`src/rtl/pipe_addsub.sv`:
```
// Pipelined carry-segmented adder/subtractor: each SEG-bit slice ripples in its own
// stage, carries are registered between stages, and a valid/ready stream wraps it.

module pipe_addsub_seg #(
    parameter int WIDTH = 32,
    parameter int SEG   = 8,
    parameter int K     = 0
) (
    input  logic             clk,
    input  logic             rst_n,
    input  logic             adv,
    input  logic [WIDTH-1:0] a_i,
    input  logic [WIDTH-1:0] b_i,
    input  logic [WIDTH-1:0] s_i,
    input  logic             c_i,
    input  logic             z_i,
    output logic [WIDTH-1:0] a_q,
    output logic [WIDTH-1:0] b_q,
    output logic [WIDTH-1:0] s_q,
    output logic             c_q,
    output logic             z_q
);
    logic [SEG:0]     sum;
    logic [WIDTH-1:0] s_n;

    // Ripple only slice K; lower slices arrive already summed, upper ones untouched.
    always_comb begin
        sum = {1'b0, a_i[K*SEG +: SEG]} + {1'b0, b_i[K*SEG +: SEG]} + {{SEG{1'b0}}, c_i};
        s_n = s_i;
        s_n[K*SEG +: SEG] = sum[SEG-1:0];
    end

    always_ff @(posedge clk or negedge rst_n) begin
        if (!rst_n) begin
            a_q <= '0;
            b_q <= '0;
            s_q <= '0;
            c_q <= 1'b0;
            z_q <= 1'b0;
        end else if (adv) begin
            a_q <= a_i;
            b_q <= b_i;
            s_q <= s_n;
            c_q <= sum[SEG];
            z_q <= z_i && (sum[SEG-1:0] == '0);
        end
    end
endmodule

module pipe_addsub #(
    parameter int WIDTH = 32,
    parameter int SEG   = 8
) (
    input  logic             clk,
    input  logic             rst_n,
    input  logic             in_valid,
    output logic             in_ready,
    input  logic [WIDTH-1:0] a,
    input  logic [WIDTH-1:0] b,
    input  logic             cin,
    input  logic             sub,
    output logic             out_valid,
    input  logic             out_ready,
    output logic [WIDTH-1:0] s,
    output logic             co,
    output logic             ovf,
    output logic             zero
);
    localparam int STAGES = WIDTH / SEG;

    logic [STAGES:0][WIDTH-1:0] a_p, b_p, s_p;
    logic [STAGES:0]            c_p, z_p;
    logic [STAGES:0]            vld_pipe;
    logic [STAGES:1]            vld_q;
    logic                       adv;
    logic                       unused_tail;

    // One global enable: the whole pipe moves or the whole pipe holds, so bubbles keep their slots.
    assign adv       = !vld_pipe[STAGES] || out_ready;
    assign in_ready  = adv;
    assign vld_pipe  = {vld_q, in_valid};

    // Subtraction as a + ~b + ~cin, which makes co read as "no borrow".
    assign a_p[0] = a;
    assign b_p[0] = sub ? ~b : b;
    assign s_p[0] = '0;
    assign c_p[0] = sub ^ cin;
    assign z_p[0] = 1'b1;

    always_ff @(posedge clk or negedge rst_n) begin
        if (!rst_n)
            vld_q <= '0;
        else if (adv)
            vld_q <= vld_pipe[STAGES-1:0];
    end

    for (genvar k = 0; k < STAGES; k++) begin : g_stage
        pipe_addsub_seg #(
            .WIDTH (WIDTH),
            .SEG   (SEG),
            .K     (k)
        ) u_seg (
            .clk   (clk),
            .rst_n (rst_n),
            .adv   (adv),
            .a_i   (a_p[k]),
            .b_i   (b_p[k]),
            .s_i   (s_p[k]),
            .c_i   (c_p[k]),
            .z_i   (z_p[k]),
            .a_q   (a_p[k+1]),
            .b_q   (b_p[k+1]),
            .s_q   (s_p[k+1]),
            .c_q   (c_p[k+1]),
            .z_q   (z_p[k+1])
        );
    end

    assign out_valid = vld_pipe[STAGES];
    assign s         = s_p[STAGES];
    assign co        = c_p[STAGES];
    assign zero      = z_p[STAGES];
    // Operand sign bits ride along to the last stage purely for the overflow flag.
    assign ovf       = (a_p[STAGES][WIDTH-1] == b_p[STAGES][WIDTH-1]) &&
                       (s_p[STAGES][WIDTH-1] != a_p[STAGES][WIDTH-1]);

    assign unused_tail = ^{a_p[STAGES][WIDTH-2:0], b_p[STAGES][WIDTH-2:0]};
endmodule
```
`config.mk`:
```
export PLATFORM = asap7
export DESIGN_NAME = pipe_addsub
export DESIGN_NICKNAME = d
export VERILOG_FILES = /design/src/rtl/pipe_addsub.sv
export SDC_FILE = /design/constraint.sdc
export NUM_CORES = 1
export LEC_CHECK = 0
export ABC_AREA = 1
export ABC_CLOCK_PERIOD_IN_PS = 1120
export BUFFER_PORTS_ARGS = -buffer_cell BUFx2_ASAP7_75t_R
export CAP_MARGIN = 20
export CELL_PAD_IN_SITES_DETAIL_PLACEMENT = 0
export CELL_PAD_IN_SITES_GLOBAL_PLACEMENT = 1
export CORE_ASPECT_RATIO = 1.5
export CORE_MARGIN = 1.2
export CORE_UTILIZATION = 50
export CORNER = TC
export DETAILED_ROUTE_END_ITERATION = 7
export PLACE_DENSITY = 0.91
export SETUP_SLACK_MARGIN = 30.0
export SLEW_MARGIN = 15
export SYNTH_ARGS = -nofsm -noshare
export SYNTH_HDL_FRONTEND = slang
export SYNTH_SLANG_ARGS = --single-unit
```
`constraint.sdc`:
```
# times in ps, capacitances in fF
create_clock -name clk -period 1120 [get_ports clk]
set_clock_uncertainty 10 [all_clocks]
set_input_delay 112 -clock clk [delete_from_list [all_inputs] [get_ports clk]]
set_output_delay 112 -clock clk [all_outputs]
set_load 10 [all_outputs]
```
`asap7_excerpts/config.mk`:
```
# Some lines of asap7/config.mk
# A value set with ?= is a default, which the design's own settings replace.
export DONT_USE_CELLS          = *x1p*_ASAP7* *xp*_ASAP7*
export DONT_USE_CELLS          += SDF* ICG*
export IO_PLACER_H             ?= M4
export IO_PLACER_V             ?= M5
export PLACE_DENSITY ?= 0.60
export MIN_ROUTING_LAYER       ?= M2
export MIN_CLK_ROUTING_LAYER   ?= M4
export MAX_ROUTING_LAYER       ?= M7
```
`asap7_excerpts/tech.lef`:
```
# Some lines of asap7/lef/asap7_tech_1x_201209.lef
LAYER M2
  TYPE ROUTING ;
  DIRECTION HORIZONTAL ;
  WIDTH 0.018 ;
  PITCH 0.045 0.036 ;
END M2
LAYER M3
  TYPE ROUTING ;
  DIRECTION VERTICAL ;
  PITCH 0.036 ;
  WIDTH 0.018 ;
END M3
LAYER M4
  TYPE ROUTING ;
  DIRECTION HORIZONTAL ;
  PITCH 0.048 ;
  WIDTH 0.024 ;
END M4
LAYER M5
  TYPE ROUTING ;
  DIRECTION VERTICAL ;
  PITCH 0.048 ;
  WIDTH 0.024 ;
END M5
LAYER M6
  TYPE ROUTING ;
  DIRECTION HORIZONTAL ;
  PITCH 0.064 ;
  WIDTH 0.032 ;
END M6
LAYER M7
  TYPE ROUTING ;
  DIRECTION VERTICAL ;
  PITCH 0.064 ;
  WIDTH 0.032 ;
  TYPE ROUTING ;
  DIRECTION VERTICAL ;
END M7
# Some lines of asap7/lef/asap7sc7p5t_28_R_1x_220121a.lef
SITE asap7sc7p5t
  CLASS CORE ;
  SIZE 0.054 BY 0.270 ;
END asap7sc7p5t
```
`asap7_excerpts/setRC.tcl`:
```
# Some lines of asap7/setRC.tcl
# Resistance in kohm and capacitance in fF, per um of wire. Final timing uses extracted values instead.
set_layer_rc -layer M2 -resistance 4.62311E-02 -capacitance 1.84542E-01
set_layer_rc -layer M3 -resistance 3.63251E-02 -capacitance 1.53955E-01
set_layer_rc -layer M4 -resistance 2.03083E-02 -capacitance 1.89434E-01
set_layer_rc -layer M5 -resistance 1.93005E-02 -capacitance 1.71593E-01
set_layer_rc -layer M6 -resistance 1.18619E-02 -capacitance 1.76146E-01
set_layer_rc -layer M7 -resistance 1.25311E-02 -capacitance 1.47030E-01
set_wire_rc -signal -resistance 3.23151E-02 -capacitance 1.73323E-01
set_wire_rc -clock -resistance 5.13971E-02 -capacitance 1.44549E-01
```
`asap7_excerpts/cells.lib`:
```
/* An excerpt, not the whole library; the values are those that the flow read. It holds, for a
   selection of cell families, the type with the most instances after synthesis of run 1. It also
   covers part of the worst setup path after layout of run 1. Delay tables are given for some arcs
   of that path, cut to the rows and columns near its slews and loads. Further tables are examples,
   with their first few index points only. All files have the units and conditions of the first.
   Other cells, attributes and tables are omitted. */
/* asap7/lib/NLDM/asap7sc7p5t_AO_RVT_TT_nldm_211120.lib.gz */
library (asap7sc7p5t_AO_RVT_TT_nldm_211120) {
  delay_model : table_lookup;
  capacitive_load_unit (1,ff);
  leakage_power_unit : "1pW";
  time_unit : "1ps";
  voltage_unit : "1V";
  nom_temperature : 25;
  nom_voltage : 0.7;
  operating_conditions (PVT_0P7V_25C) {
    process : 1;
    temperature : 25;
    voltage : 0.7;
  }
  cell (AO21x1_ASAP7_75t_R) {
    area : 0.08748;
    leakage_power () {
      value : 121.333;
    }
    pin (Y) {
      direction : output;
      function : "(A1 * A2) + (B)";
    }
    pin (A1) {
      direction : input;
      capacitance : 0.556025;
    }
    pin (A2) {
      direction : input;
      capacitance : 0.57002;
    }
    pin (B) {
      direction : input;
      capacitance : 0.570737;
    }
  }
}
/* asap7/lib/NLDM/asap7sc7p5t_INVBUF_RVT_TT_nldm_220122.lib.gz */
library (asap7sc7p5t_INVBUF_RVT_TT_nldm_211120) {
  lu_table_template (delay_template_7x7_x1) {
    variable_1 : input_net_transition;
    variable_2 : total_output_net_capacitance;
  }
  cell (BUFx2_ASAP7_75t_R) {
    area : 0.0729;
    pin (Y) {
      direction : output;
      function : "A";
      timing () {
        related_pin : "A";
        timing_sense : positive_unate;
        timing_type : combinational;
        cell_rise (delay_template_7x7_x1) {
          index_1 ("40, 80, 160, 320");
          index_2 ("2.88, 5.76, 11.52");
          values ( \
            "31.04, 37.1229, 48.6769", \
            "38.488, 44.615, 56.2311", \
            "48.4698, 54.6971, 66.3408", \
            "61.3067, 67.9985, 79.7046" \
          );
        }
      }
    }
    pin (A) {
      direction : input;
      capacitance : 0.534279;
    }
  }
  cell (BUFx3_ASAP7_75t_R) {
    area : 0.08748;
    pin (Y) {
      direction : output;
      function : "A";
      timing () {
        related_pin : "A";
        timing_sense : positive_unate;
        timing_type : combinational;
        cell_rise (delay_template_7x7_x1) {
          index_1 ("5, 10, 20");
          index_2 ("11.52, 23.04, 46.08, 92.16");
          values ( \
            "29.8402, 45.2127, 75.7325, 136.685", \
            "31.6066, 46.9681, 77.5072, 138.462", \
            "34.7612, 50.1283, 80.6707, 141.619" \
          );
        }
      }
    }
    pin (A) {
      direction : input;
      capacitance : 0.62959;
    }
  }
  cell (INVx2_ASAP7_75t_R) {
    area : 0.05832;
    pin (Y) {
      direction : output;
      function : "!A";
      timing () {
        related_pin : "A";
        timing_sense : negative_unate;
        timing_type : combinational;
        cell_rise (delay_template_7x7_x1) {
          index_1 ("10, 20, 40, 80");
          index_2 ("1.44, 2.88, 5.76");
          values ( \
            "8.27935, 11.1874, 16.9408", \
            "11.0707, 14.8192, 20.7805", \
            "14.8689, 20.0835, 27.8112", \
            "20.0249, 27.2426, 38.1003" \
          );
        }
      }
    }
    pin (A) {
      direction : input;
      capacitance : 1.19281;
    }
  }
}
/* asap7/lib/NLDM/asap7sc7p5t_SEQ_RVT_TT_nldm_220123.lib */
library (asap7sc7p5t_SEQ_RVT_TT_nldm_220123) {
  lu_table_template (delay_template_7x7) {
    variable_1 : input_net_transition;
    variable_2 : total_output_net_capacitance;
  }
  power_lut_template (passive_power_template_7x1) {
    variable_1 : input_transition_time;
  }
  cell (DFFASRHQNx1_ASAP7_75t_R) {
    area : 0.37908;
    leakage_power () {
      value : 288.555;
    }
    pin (QN) {
      direction : output;
      function : "IQN";
      timing () {
        related_pin : "CLK";
        timing_sense : non_unate;
        timing_type : rising_edge;
        cell_fall (delay_template_7x7) {
          index_1 ("5, 10, 20");
          index_2 ("2.88, 5.76, 11.52");
          values ( \
            "67.2161, 80.6453, 102.26", \
            "68.9454, 82.3745, 103.994", \
            "72.3062, 85.7377, 107.359" \
          );
        }
      }
    }
    pin (CLK) {
      direction : input;
      capacitance : 0.462899;
      internal_power () {
        when : "(!D * !RESETN * !SETN * !QN)";
        rise_power (passive_power_template_7x1) {
          index_1 ("5, 10, 20");
          values ( \
            "0.267014, 0.264108, 0.259228" \
          );
        }
      }
    }
    pin (D) {
      direction : input;
      capacitance : 0.561679;
    }
    pin (RESETN) {
      direction : input;
      capacitance : 0.73979;
    }
    pin (SETN) {
      direction : input;
      capacitance : 1.07945;
    }
    ff (IQN,IQNN) {
      clear : "!SETN";
      clocked_on : "CLK";
      next_state : "!D";
      preset : "!RESETN";
    }
  }
}
/* asap7/lib/NLDM/asap7sc7p5t_SIMPLE_RVT_TT_nldm_211120.lib.gz */
library (asap7sc7p5t_SIMPLE_RVT_TT_nldm_211120) {
  cell (NOR2x1_ASAP7_75t_R) {
    area : 0.08748;
    leakage_power () {
      value : 82.0628;
    }
    pin (Y) {
      direction : output;
      function : "(!A * !B)";
    }
    pin (A) {
      direction : input;
      capacitance : 1.00136;
    }
    pin (B) {
      direction : input;
      capacitance : 1.01718;
    }
  }
}
```
# Word-level counts from Yosys, hierarchy flattened
# Index checks and enable logic that the tools add are counted.
dict set report op_classes {
  n_reduce_logical 10
  addsub 8
  eq_ne 2
  muxes 1
  bitwise_logic 2
}
# cell count
set ops {}
lappend ops {{$add 8x8->9} 4}
lappend ops {{$add 9x1->9} 4}
lappend ops {{$logic_not 8->1} 4}
lappend ops {{$mux 32} 1}
lappend ops {{$not 32->32} 1}
lappend ops {{$logic_and 1x1->1} 4}
lappend ops {{$eq 1x1->1} 1}
lappend ops {{$logic_not 1->1} 1}
lappend ops {{$logic_or 1x1->1} 1}
lappend ops {{$ne 1x1->1} 1}
lappend ops {{$xor 1x1->1} 1}
dict set report totals {
  ff_bits 348
  output_inout_bits 37
  wordCells 44
  in_bits 70
}

# Depth between registers and ports, before layout
# Gate-level depths: netlist of run 1.
dict set report depth {
  word_depth 5
  depth_mapped 15
  mapped_depth_nobuf 12
}

# Cells and area by module
# From an unflattened synthesis of run 1, not the netlist that was laid out.
dict set report hier_totals {
  cells_unflattened 2085
  hier_area_um2 290.375
}
# mod n_inst area_per_inst_um2 cells_per_inst
set modules_own_cells {}
lappend modules_own_cells {{pipe_addsub_seg at g_stage[0].u_seg ...} 3 69.999 505}
lappend modules_own_cells {{pipe_addsub_seg at g_stage[3].u_seg} 1 70.101 505}
lappend modules_own_cells {pipe_addsub 1 10.279 65}

# Worst setup path before layout of run 1
# Ideal clock, no wire load.
dict set report synth_path {
  kind {input to register}
  from {input port sub}
  to {register g_stage[0].u_seg.z_q}
  path_stages 14
  n_path_buf 3
  arrival_time_ps 436.8
  setup_ps 22.8
  t_required_ps 1087.2
  slack_ps 650.4
  path_cell_list {BUFx12f BUFx6f BUFx2 XNOR2x2 FAx1 FAx1 INVx1 NAND3x1 OAI21x1 XOR2x2 NAND2x1 NOR2x1 NAND2x1 OAI21x1}
}
dict set report synth_between {
  elab_chain_len 4
  elab_cells_between_ends 5
  classes_between {add/sub (2); mux (1); bitwise (1); reduce/logical (1)}
}
# element line
set synth_rtl {}
lappend synth_rtl {{from (decl)} 61} ;# input logic sub,
lappend synth_rtl {{$mux 32} 85} ;# assign b_p[0] = sub ? ~b : b;
lappend synth_rtl {{$add 8x8->9} 28} ;# sum = {1'b0, a_i[K*SEG +: SEG]} + {1'b0, b_i[K*SEG +: SEG]} + {{SEG{1'b0}}, c_i};
lappend synth_rtl {{$add 9x1->9 (*)} 28}
lappend synth_rtl {{$logic_not 8->1 (*)} 45} ;# z_q <= z_i && (sum[SEG-1:0] == '0);
lappend synth_rtl {{to (signal assigned)} 45}
lappend synth_rtl {{to (decl)} 21} ;# output logic z_q
# Mark *: on every way between the ends. The rest lies on a longest branch, timed or not.
# A chain may end at the register's enable or synchronous reset.

# Worst setup path in the final report of run 1
dict set report layout_path {
  from {register vld_q[4] (netlist bit)}
  to {output port out_valid}
}
# element line
set layout_lines {}
lappend layout_lines {{from (decl)} 74} ;# logic [STAGES:1] vld_q;
lappend layout_lines {{from (signal assigned)} 94} ;# vld_q <= vld_pipe[STAGES-1:0];
lappend layout_lines {{to (decl)} 62} ;# output logic out_valid,
# No word-level cell between the ends.

# Cells and area after synthesis of run 1, for the excerpt's cell types
# cell count total_area_um2
set synth_cells_by_type {}
lappend synth_cells_by_type {DFFASRHQNx1 190 72.025}
lappend synth_cells_by_type {AO21x1 189 16.534}
lappend synth_cells_by_type {NOR2x1 142 12.422}
lappend synth_cells_by_type {BUFx2 48 3.499}
lappend synth_cells_by_type {INVx2 1 0.058}
lappend synth_cells_by_type {{types not in the excerpt (27)} 398 40.547}
lappend synth_cells_by_type {total 968 145.086}

# Slew, load and delay along the final worst setup path of run 1
# Loads are pin plus wire capacitance. Wire resistance can move a delay away from a plain table lookup.
dict set report layout_launch {
  kind {register to output}
  launch_clock_arrival_ps 85.0
}
# cell arc edge_in_out wire_delay_in_ps in_slew_ps fanout load_fF arc_delay_ps out_arrival_ps
set layout_path_arcs {}
lappend layout_path_arcs {DFFASRHQNx1 {CLK to QN} {rise to fall} 0.0 16.1 3 2.89 71.0 155.9}
lappend layout_path_arcs {INVx2 {A to Y} {fall to rise} 0.1 38.3 1 0.74 12.1 168.1}
lappend layout_path_arcs {BUFx3 {A to Y} {rise to rise} 0.1 12.9 60 44.14 72.2 240.3}
lappend layout_path_arcs {BUFx2 {A to Y} {rise to rise} 7.0 145.1 1 10.16 61.2 308.5}
dict set report layout_capture {
  arrival_time_ps 309.5
  t_required_ps 998.0
  slack_ps 688.5
}

==> summary.md, run 1 <==
| Metric | Value |
|---|---|
| Synth warn | 1 |
| Root Buffer | BUFx4 |
| Max incr delay on CP | 72 ps |
| Share of the synthesized area in the top cell type | 0.496 |
| Clock Sinks | 190 |
| Clk pin slew, worst setup/hold paths | between 15 and 20 ps |
| Pin count of the biggest net entering global routing | around 130 |
| Number of top-level pins | roughly 110 |
| Detailed-route vias per instance | roughly 6.1 |
| Max Cap Viol | 0 |
| Crit-path max FO | 60 |
| Mapped Cells | about 970 |
| Die Area | ~380 um2 |
| Row cnt | 76 |
| Post-synthesis register bit count | 190 |
| Finish-stage setup viols | 0 |
| Height of the die | between 20 and 25 um |
| GRT M4 Usage | 0.0280 |
| Die width | 16.3 um |
| Multi-input logic area | roughly 65 um2 |
| Slowest-stage cell, CP | BUFx3 |
| Num CTS Buffers | 17 |
| Leading area contributor after synthesis | DFFASRHQNx1 |
| Final antenna-violating net count | 0 |
| Drt pass-1 iters | 3 |
| Clock latency at the later pin of the worst-skew pair | 86 ps |
| PwrDens | between 6000 and 7000 nW/um2 |
| Setup bufs post-CTS | 0 |
| Post-DP Area | 162 um2 |
| WP data arrival | 310 ps |
| GRT busiest layer | M2 |
| Register area | 72.0 um2 |
| Leakage | approximately 99 nW |
| Layout cell share with drive strength beyond 1 | 0.214 |
| M3 usage | 0.149 |
| CTS tree | built |
| Congestion Overflow GR | 0 |
| Fmax | around 2300 MHz |
| First-pass GRT wire length | roughly 3800 um |
| CTS H-tree depth | 4 |
| Period utilisation layout | 0.385 |
| Gates resized, CTS repair | 0 |
| Antenna cells | 0 |
| Critical Path RT | 998 ps |
| DP HPWL | ~1600 um |
| R2r startpoint | vld_q[4]$_DFFE_PN0P_ |
| DP Worst Slack | around 600 ps |
| Slew Limit Fails | 0 |
| Deepest clock path buffer count | 2 |
| CP startpoint | vld_q[4]$_DFFE_PN0P_ |
| # DRC | 0 |
| GPL Wtd Cong | 0.535 |
| Cells along the critical path | INVx2, BUFx3, BUFx2 |
| M2 usage | 0.178 |
| Hold Crit Class | in -> async |
| Layout Area Growth over Synthesis | 15.2% |
| Least-Margin Pin Slew | ~250 ps |
| Vias in the first global route | between 8000 and 9000 |
| Cell variety after synth | 32 |
| Final #Nets | about 1300 |
| Worst setup EP type | output port |
| Core box area | 284 um2 |
| Hold-fix buffers, CTS | 0 |
| Routed wire length | 2240 um |
| Final worst slack | roughly 700 ps |
| Post-Layout Inst Area | between 150 and 200 um2 |
| Post-Syn Area | between 100 and 150 um2 |
| Run status | completed |
| Slew margin rel. | 0.209 |
| Starting Density | 0.511 |
| Sequential share of the synthesized area | 0.496 |
| Via count | 8546 |
| Syn avg cell area | ~0.15 um2 |
| Iter 0 DRT Violations | just over 200 |
| Final hold vios | 0 |
| FILL cells | approximately 1600 |
| IO buf count | 106 |
| Peak supply drop | 2.04 mV |
| GR Util All Layers | 0.0764 |
| Tmin final | roughly 430 ps |
| RSZ-0062 raised after global routing | false |
| Top cells by area, synth | DFFASRHQNx1 (50%), AO21x1 (11%), NOR2x1 (8.6%) |
| Wire per inst | 1.60 um |
| TNS Setup | 0 ps |
| Critical path class | reg -> out |
| Worst Setup Start Kind | flop |
[synthesized netlist by cell type]
| cell | count |
|---|---|
| BUFx12f | 1 |
| AOI22x1 | 2 |
| AND2x4 | 1 |
| XNOR2x1 | 3 |
| NAND2x2 | 4 |
| NAND3x1 | 4 |
| DFFASRHQNx1 | 190 |
| NAND2x1 | 35 |
| AO221x1 | 1 |
| AO21x1 | 189 |
| NOR3x1 | 1 |
| OR3x1 | 5 |
| AO22x1 | 1 |
| INVx2 | 1 |
| FAx1 | 8 |
| AND2x2 | 38 |
| XNOR2x2 | 10 |
| BUFx2 | 48 |
| NOR2x1 | 142 |
| AOI221x1 | 1 |
| AND3x1 | 4 |
| OAI21x1 | 78 |
| XOR2x1 | 5 |
| AOI211x1 | 1 |
| OR2x2 | 4 |
| XOR2x2 | 49 |
| BUFx6f | 1 |
| AOI21x1 | 19 |
| INVx1 | 104 |
| OA21x2 | 15 |
| AND4x1 | 2 |
| TIEHIx1 | 1 |
[cell usage in the layout (no fill, tap or decap), drive strengths merged]
master / instances
AND2: 39
AND3: 4
AND4: 2
AO21: 189
AO22: 1
AO221: 1
AOI21: 19
AOI211: 1
AOI22: 2
AOI221: 1
BUF: 134
DFFASRHQN: 190
FA: 8
INV: 114
NAND2: 39
NAND3: 4
NOR2: 142
NOR3: 1
OA21: 15
OAI21: 78
OR2: 4
OR3: 5
TIEHI: 190
XNOR2: 13
XOR2: 54
[per-stage QoR]
stage / hold WS [ps] / cells / total power, mW / util
6_report: 26.0 / 1402 / 1.08 / 0.589
5_1_grt: 24.1 / 1402 / 1.12 / 0.589
4_1_cts: 30.8 / 1402 / 1.09 / 0.589
3_5_place_dp: 46.9 / 1370 / 0.941 / 0.572
3_3_place_gp: 46.4 / 1370 / 0.934 / 0.572
2_1_floorplan: 44.7 / 1157 / 0.874 / -
[kinds of logic after synthesis]
family	share of synthesized area
adders and majority gates	0.0113
other	0.000301
AOI/OAI and AO/OA	0.209
xor gates and xnor gates	0.0749
buffers and inverters	0.0587
DFF	0.496
and+or+nand+nor	0.149
[worst paths after layout]
kind | endpoint | slack, ps | depth (start not counted)
min in group clk | g_stage[0].u_seg.a_q[14]$_DFFE_PN0P_ | 35 | 2
worst max-delay path | out_valid | 688 | 3
max in group asynchronous | g_stage[1].u_seg.a_q[31]$_DFFE_PN0P_ | 885 | 2
worst min-delay path | g_stage[0].u_seg.b_q[14]$_DFFE_PN0P_ | 26 | 1
worst max register to register | g_stage[1].u_seg.z_q$_DFFE_PN0P_ | 713 | 10
worst min register to register | g_stage[1].u_seg.s_q[4]$_DFFE_PN0P_ | 46 | 1
[per-layer routing]
layer | wire length, um | vias up
M1 | - | 3414
M2 | 862 | 4740
M3 | 1110 | 347
M4 | 202 | 45
M5 | 66 | 0
M6 | 0 | 0
M7 | 0 | -
[state kept, by name, indices dropped and copies added, names as in the netlist]
register / cells
g_stage.u_seg.s_q: 80
g_stage.u_seg.c_q: 4
g_stage.u_seg.z_q: 4
vld_q: 4
g_stage.u_seg.b_q: 49
g_stage.u_seg.a_q: 49
[report_power, final]
| group | switching, mW | internal, mW | leakage [nW] |
|---|---|---|---|
| Sequential | 0.0653 | 0.323 | 33.1 |
| Combinational | 0.315 | 0.229 | 59.1 |
| Clock | 0.0703 | 0.0774 | 6.77 |
[critical path, delay by kind of cell, from the launching register on]
| family | cells | cell delay (ps) |
|---|---|---|
| DFF | 1 | 71 |
| buffers and inverters | 3 | 145 |
[cell type report]
| cell class | instances | area share |
|---|---|---|
| flip-flops and latches | 190 | 0.431 |
| multi-input cells | 622 | 0.386 |
| repair buffers | 111 | 0.0501 |
| tie cells | 190 | 0.0497 |
| inverters | 105 | 0.0280 |
| well taps | 152 | 0.0265 |
| clock buffers | 23 | 0.0246 |
| clock inverters | 9 | 0.00436 |
Power figures use the tool's default switching activity.
==> run 2, diff against run 1 <==
ABC_CLOCK_PERIOD_IN_PS = 410   (was 1120)
CORE_UTILIZATION = 49   (was 50)
PLACE_DENSITY = 0.9   (was 0.91)
clock period = 410 ps   (was 1120 ps; I/O delays follow)
==> run 2 against run 1 <==
Compared with the run above: core utilization is 2.1 points higher; first-iteration DRC count is 0.98% lower; combinational power grew to 2.8 times the previous value; final area is 6.2% higher; worst hold slack worse by 25 ps; clock power grew to 2.9 times the previous value; clock-buffer cell count is 1 lower; via count is 7.3% higher; register-to-register slack worse by 640 ps; die area is 1.8% higher; highest routed layer unchanged.
==> summary.md, run 2 (synthesized netlist as in run 1, its figures left out) <==
| Metric | Value |
|---|---|
| Congestion Overflow GR | 0 (unchanged) |
| Routed wire length | 2390 um (+6.4%) |
| R2R depth | 12 (+2) |
| Layout Area Growth over Synthesis | 22.4% |
| Via count | 9166 (+7.3%) |
| DP HPWL | 1710 um (+4.7%) |
| Most frequent cells in the layout | BUFx2 (231), DFFASRHQNx1 (190), TIEHIx1 (190), AO21x1 (189), NOR2x1 (142) |
| DP Worst Slack | 50.1 ps (-549 ps) |
| WP data arrival | 303 ps (-7 ps) |
| Die width | 16.4 um (+0.86%) |
| RSZ-0062 raised after global routing | false |
| Leakage | 109 nW (+11%) |
| Most flops, register | g_stage.u_seg.s_q |
| Die Area | 386 um2 (+1.8%) |
| Height of the die | 23.5 um (+0.91%) |
| Starting Density | 0.499 (-0.0125) |
| Final worst slack | 56.4 ps (-632 ps) |
| Number of top-level pins | 107 (unchanged) |
| GR Util All Layers | 0.0797 (+0.00324) |
| Worst Setup Start Kind | flop |
| Vias in the first global route | 8772 (+8.5%) |
| Reg2Reg Setup Slack | 72 ps (-641 ps) |
| Run status | completed |
| Final antenna-violating net count | 0 (unchanged) |
| Fmax | ~2800 MHz |
| R2r startpoint | g_stage[1].u_seg.c_q$_DFFE_PN0P_ |
| Root Buffer | BUFx4 |
| Hold-fix buffers, CTS | 122 (+122) |
| GPL Wtd Cong | 0.541 (+1.1%) |
| Final hold vios | 0 (unchanged) |
| Crit-path max FO | 43 (-28%) |
| Routed M3 length | 1210 um (+8.7%) |
| FILL cells | 1545 (-2.8%) |
| Wire length on M2 | 910 um (+5.6%) |
| PwrDens | 17000 nW/um2 (+160%) |
| IO buf count | 106 (unchanged) |
| Peak supply drop | 5.91 mV (+190%) |
| Antenna cells | 0 (unchanged) |
| Pin count of the biggest net entering global routing | 126 (unchanged) |
| Critical path class | reg -> out |
| M4 wire len | 197 um (-2.5%) |
| Critical Path RT | 359 ps (-639 ps) |
| Wire per inst | 1.55 um (-2.9%) |
| Least-Margin Pin Slew | 249 ps (-4.57 ps) |
| Final #Nets | 1447 (+10%) |
| Max Cap Viol | 0 (unchanged) |
| # DRC | 0 (unchanged) |
| Core box area | 291 um2 (+2.5%) |
| Period utilisation layout | 0.863 |
| Layout cell share with drive strength beyond 1 | 0.289 (+0.0750) |
| Iter 0 DRT Violations | 203 (-0.98%) |
| Reg2reg end | g_stage[2].u_seg.z_q$_DFFE_PN0P_ |
| Finish-stage setup viols | 0 (unchanged) |
| Top Registers | g_stage.u_seg.s_q (80), g_stage.u_seg.a_q (49), g_stage.u_seg.b_q (49) |
| Clock latency at the later pin of the worst-skew pair | 90 ps (+4 ps) |
| Tmin final | between 300 and 400 ps |
| First-pass GRT wire length | 4090 um (+6.8%) |
| Clock Sinks | 190 (unchanged) |
| TNS Setup | 0 ps (unchanged) |
| Post-placement cell count | 1379 (+0.66%) |
| Setup bufs post-CTS | 0 (unchanged) |
| Max reg flops | 80 (unchanged) |
| Row cnt | 77 (+1.3%) |
| Leading cell type in the layout, fill and taps excluded | BUFx2 |
| Slew margin rel. | 0.223 (+0.0143) |
| Worst setup EP type | output port |
| CTS tree | built |
| Detailed-route vias per instance | 5.97 (-2.1%) |
| Drt pass-1 iters | 4 (+1) |
| Gates resized, CTS repair | 0 (unchanged) |
| Hold Crit Class | in -> async |
| Clk pin slew, worst setup/hold paths | 18 ps (about the same) |
| Num CTS Buffers | 17 (unchanged) |
| Final cell count without fillers | 1536 (+9.6%) |
| Deepest clock path buffer count | 2 (unchanged) |
| CTS H-tree depth | 4 (unchanged) |
| Slew Limit Fails | 0 (unchanged) |
## run 2: worst max-delay path, stage by stage (launching register included)
cell and delay [ps]:
DFFASRHQNx1 72, INVx2 76, BUFx2 62
## run 2: routing by layer
| metal | vias up | track usage | part of all wire |
|---|---|---|---|
| M5 | 0 | 0.0241 | 0.029 |
| M6 | 0 | 0 | 0 |
| M1 | 3674 | - | - |
| M7 | - | 0 | 0 |
| M3 | 361 | 0.163 | 0.51 |
| M4 | 54 | 0.0219 | 0.082 |
| M2 | 5077 | 0.183 | 0.38 |
## run 2: worst max-delay path by stage
stage,startpoint,end,slack [ps],cells past startpoint
after floorplan,sub,g_stage[0].u_seg.z_q$_DFFE_PN0P_,32,14
after global placement,sub,g_stage[0].u_seg.z_q$_DFFE_PN0P_,54,12
after detailed placement,sub,g_stage[0].u_seg.z_q$_DFFE_PN0P_,50,12
after CTS,vld_q[4]$_DFFE_PN0P_,out_valid,52,2
after global routing,vld_q[4]$_DFFE_PN0P_,out_valid,39,2
final,vld_q[4]$_DFFE_PN0P_,out_valid,56,2
## run 2: area by class of cell
class	count	area, um2	share of cell area
clock buffers	22	4.17	0.0235
clock inverters	10	0.962	0.00542
inverters	105	4.68	0.0264
multi-input cells	622	64.5	0.363
flip-flops and latches	190	72.0	0.406
well taps	154	4.49	0.0253
tie cells	190	8.31	0.0468
repair buffers	243	18.4	0.104
## run 2: where the power goes
| part | leakage, nW | total [mW] | internal [mW] | switching, mW |
|---|---|---|---|---|
| Clock | 7.30 | 0.423 | 0.221 | 0.203 |
| Sequential | 33.1 | 1.06 | 0.882 | 0.180 |
| Combinational | 69.0 | 1.52 | 0.655 | 0.870 |
| Total | 109 | 3.01 | 1.76 | 1.25 |
## run 2: through the flow
step	hold WS [ps]	area (um2)	util	total power, mW
2_1_floorplan	9.84	153	-	2.39
3_3_place_gp	46.4	163	0.562	2.55
3_5_place_dp	46.9	163	0.562	2.57
4_1_cts	0.542	177	0.610	3.03
5_1_grt	0.0732	178	0.611	3.13
6_report	0.730	178	0.611	3.01
==> run 3, diff against run 2 <==
CORE_UTILIZATION = 50   (was 49)
PLACE_DENSITY = default   (was 0.9)
PLACE_DENSITY_LB_ADDON = 0.1   (was default)
SYNTH_HIERARCHICAL = 1   (was default)
SYNTH_MINIMUM_KEEP_SIZE = 0   (was default)
==> run 3 against run 2 <==
Compared with the run above: non-clock buffer count fell by 14; synthesized area grew 14%; maximum frequency increased by 0.77%; total power rose by 11%; routed wire length rose by 4.7%; core utilization fell by 1.1 points; die area rose by 10%; flip-flop and latch count did not move; clock power up 30%; synthesized cell count up 28%; critical path depth increased by 5; global-route usage down 0.42 points; largest cell class is now multi-input gates.
==> summary.md, run 3 <==
| Metric | Value |
|---|---|
| Synth warn | 36 (+35) |
| GR Util All Layers | 0.0755 (-0.00419) |
| Worst setup EP type | flop |
| Congestion Overflow GR | 0 (unchanged) |
| Iter 0 DRT Violations | 255 (+26%) |
| Worst Setup Start Kind | flop |
| Most frequent cells in the layout | INVx1 (257), BUFx2 (210), NOR2x1 (207), TIEHIx1 (191), DFFASRHQNx1 (190) |
| Drt pass-1 iters | 3 (-1) |
| Slew margin rel. | 0.518 (+0.295) |
| Deepest clock path buffer count | 2 (unchanged) |
| Height of the die | 24.7 um (+5.2%) |
| Syn avg cell area | 0.134 um2 (-11%) |
| Final Util | 0.599 (-0.0114) |
| WP data arrival | 400 ps (+97 ps) |
| Critical Path RT | 459 ps (+100 ps) |
| CTS H-tree depth | 4 (unchanged) |
| FILL cells | 1823 (+18%) |
| Die Area | 426 um2 (+10%) |
| Run status | completed |
| Max Cap Viol | 0 (unchanged) |
| Final #Nets | 1671 (+15%) |
| Fmax | 2850 MHz (+0.77%) |
| Root Buffer | BUFx8 |
| Finish-stage setup viols | 0 (unchanged) |
| Row cnt | 82 (+6.5%) |
| Least-Margin Pin Slew | 154 ps (-94.3 ps) |
| Via count | 9884 (+7.8%) |
| Die width | 17.3 um (+4.9%) |
| Cells along the critical path | NOR2x2, INVx11, BUFx6f, INVx1, BUFx3, NOR2x1, AO21x1 |
| Period utilisation layout | 0.856 (-0.00658) |
| Hold Crit Class | in -> reg |
| Clock latency at the later pin of the worst-skew pair | 81 ps (-9 ps) |
| CTS tree | built |
| GPL Wtd Cong | 0.534 (-1.2%) |
| TNS Setup | 0 ps (unchanged) |
| Num CTS Buffers | 17 (unchanged) |
| IO buf count | 106 (unchanged) |
| Most flops, register | g_stage.u_seg/s_q |
| Post-Syn Area | 166 um2 (+14%) |
| Slew Limit Fails | 0 (unchanged) |
| Critical path class | reg -> reg |
| Antenna cells | 0 (unchanged) |
| Crit path buf inv count | 4 (+2) |
| Wire per inst | 1.41 um (-9.1%) |
| Routed wire length | 2500 um (+4.7%) |
| Top Registers | g_stage.u_seg/s_q (80), g_stage.u_seg/a_q (49), g_stage.u_seg/b_q (49) |
| DP HPWL | 1860 um (+8.8%) |
| Layout Area Growth over Synthesis | 18.5% |
| Leakage | 121 nW (+11%) |
| PwrDens | 17000 nW/um2 (+0.41%) |
| Max incr delay on CP | 84 ps (+7 ps) |
| Worst hold slack | 3.25 ps (+2.52 ps) |
| Max reg flops | 80 (unchanged) |
| RSZ-0062 raised after global routing | false |
| Starting Density | 0.506 (+0.00664) |
| Leading cell type in the layout, fill and taps excluded | INVx1 |
| Peak supply drop | 6.69 mV (+13%) |
| Crit-path max FO | 56 (+30%) |
| Core box area | 328 um2 (+13%) |
| Setup bufs post-CTS | 0 (unchanged) |
| Pwr Total | 3.34 mW (+11%) |
| Clock Sinks | 190 (unchanged) |
| Final hold vios | 0 (unchanged) |
| Layout cell share with drive strength beyond 1 | 0.208 (-0.0813) |
| Detailed-route vias per instance | 5.59 (-6.4%) |
| Largest delay share family, worst path | buffers and inverters |
| Mapped Cells | 1239 (+28%) |
| Number of top-level pins | 107 (unchanged) |
| # DRC | 0 (unchanged) |
| Clk pin slew, worst setup/hold paths | 14 ps (-4 ps) |
| Tmin final | 351 ps (-2.70 ps) |
| Gates resized, CTS repair | 0 (unchanged) |
| Vias in the first global route | 9504 (+8.3%) |
| Slowest-stage cell, CP | DFFASRHQNx1 |
| First-pass GRT wire length | 4360 um (+6.7%) |
| Pin count of the biggest net entering global routing | 83 (-34%) |
| Final antenna-violating net count | 0 (unchanged) |
-- run 3: layout make-up --
class	count	area (um2)	share of cell area
tap	164	4.78	0.0244
timing repair buffer	229	17.7	0.0901
clock buffer	22	6.14	0.0313
multi-input combinational	698	74.1	0.377
clock inverter	9	1.31	0.00668
sequential	190	72.0	0.367
tie	191	8.35	0.0426
inverter	266	11.9	0.0606
-- run 3: worst min-delay path, stage by stage --
cell and delay (ps):
BUFx2 15, BUFx2 17, BUFx2 17, AO21x1 18
-- run 3: per-layer routing --
layer	vias to the layer above	GRT usage	wire length, um
M5	0	0.0187	55
M2	5428	0.178	1060
M4	39	0.0251	148
M6	0	0	0
M3	261	0.150	1240
M7	-	0	0
M1	4156	-	-
-- run 3: report_power, final --
part / internal, mW / total [mW] / switching [mW]
Combinational: 0.653 / 1.74 / 1.09
Sequential: 0.882 / 1.05 / 0.168
Clock: 0.327 / 0.551 / 0.224
-- run 3: per-stage QoR --
step,setup WS [ps],instances,instance area [um2]
after floorplan,26.6,1424,174
final,59.1,1769,196
after global routing,46.2,1769,196
after detailed placement,50.2,1632,181
after global placement,50.8,1632,181
after CTS,60.4,1767,196
-- run 3: final timing paths --
kind / endpoint / slack (ps) / startpoint / depth (start not counted)
min in group asynchronous: g_stage[3].u_seg/s_q[8]$_DFFE_PN0P_ / 10 / rst_n / 4
min: g_stage[0].u_seg/a_q[28]$_DFFE_PN0P_ / 3 / a[28] / 4
max in group asynchronous: g_stage[2].u_seg/a_q[26]$_DFFE_PN0P_ / 288 / rst_n / 5
min reg2reg: vld_q[4]$_DFFE_PN0P_ / 45 / vld_q[3]$_DFFE_PN0P_ / 1
max reg2reg: g_stage[1].u_seg/s_q[8]$_DFFE_PN0P_ / 59 / vld_q[4]$_DFFE_PN0P_ / 7
max: g_stage[1].u_seg/s_q[8]$_DFFE_PN0P_ / 59 / vld_q[4]$_DFFE_PN0P_ / 7
-- run 3: what timing repair did --
item / 4_1_cts / 5_1_grt
endpoints found under the hold margin: 107 / 0
endpoints found under the setup margin: 0 / 0
hold buffers: 104 / 0
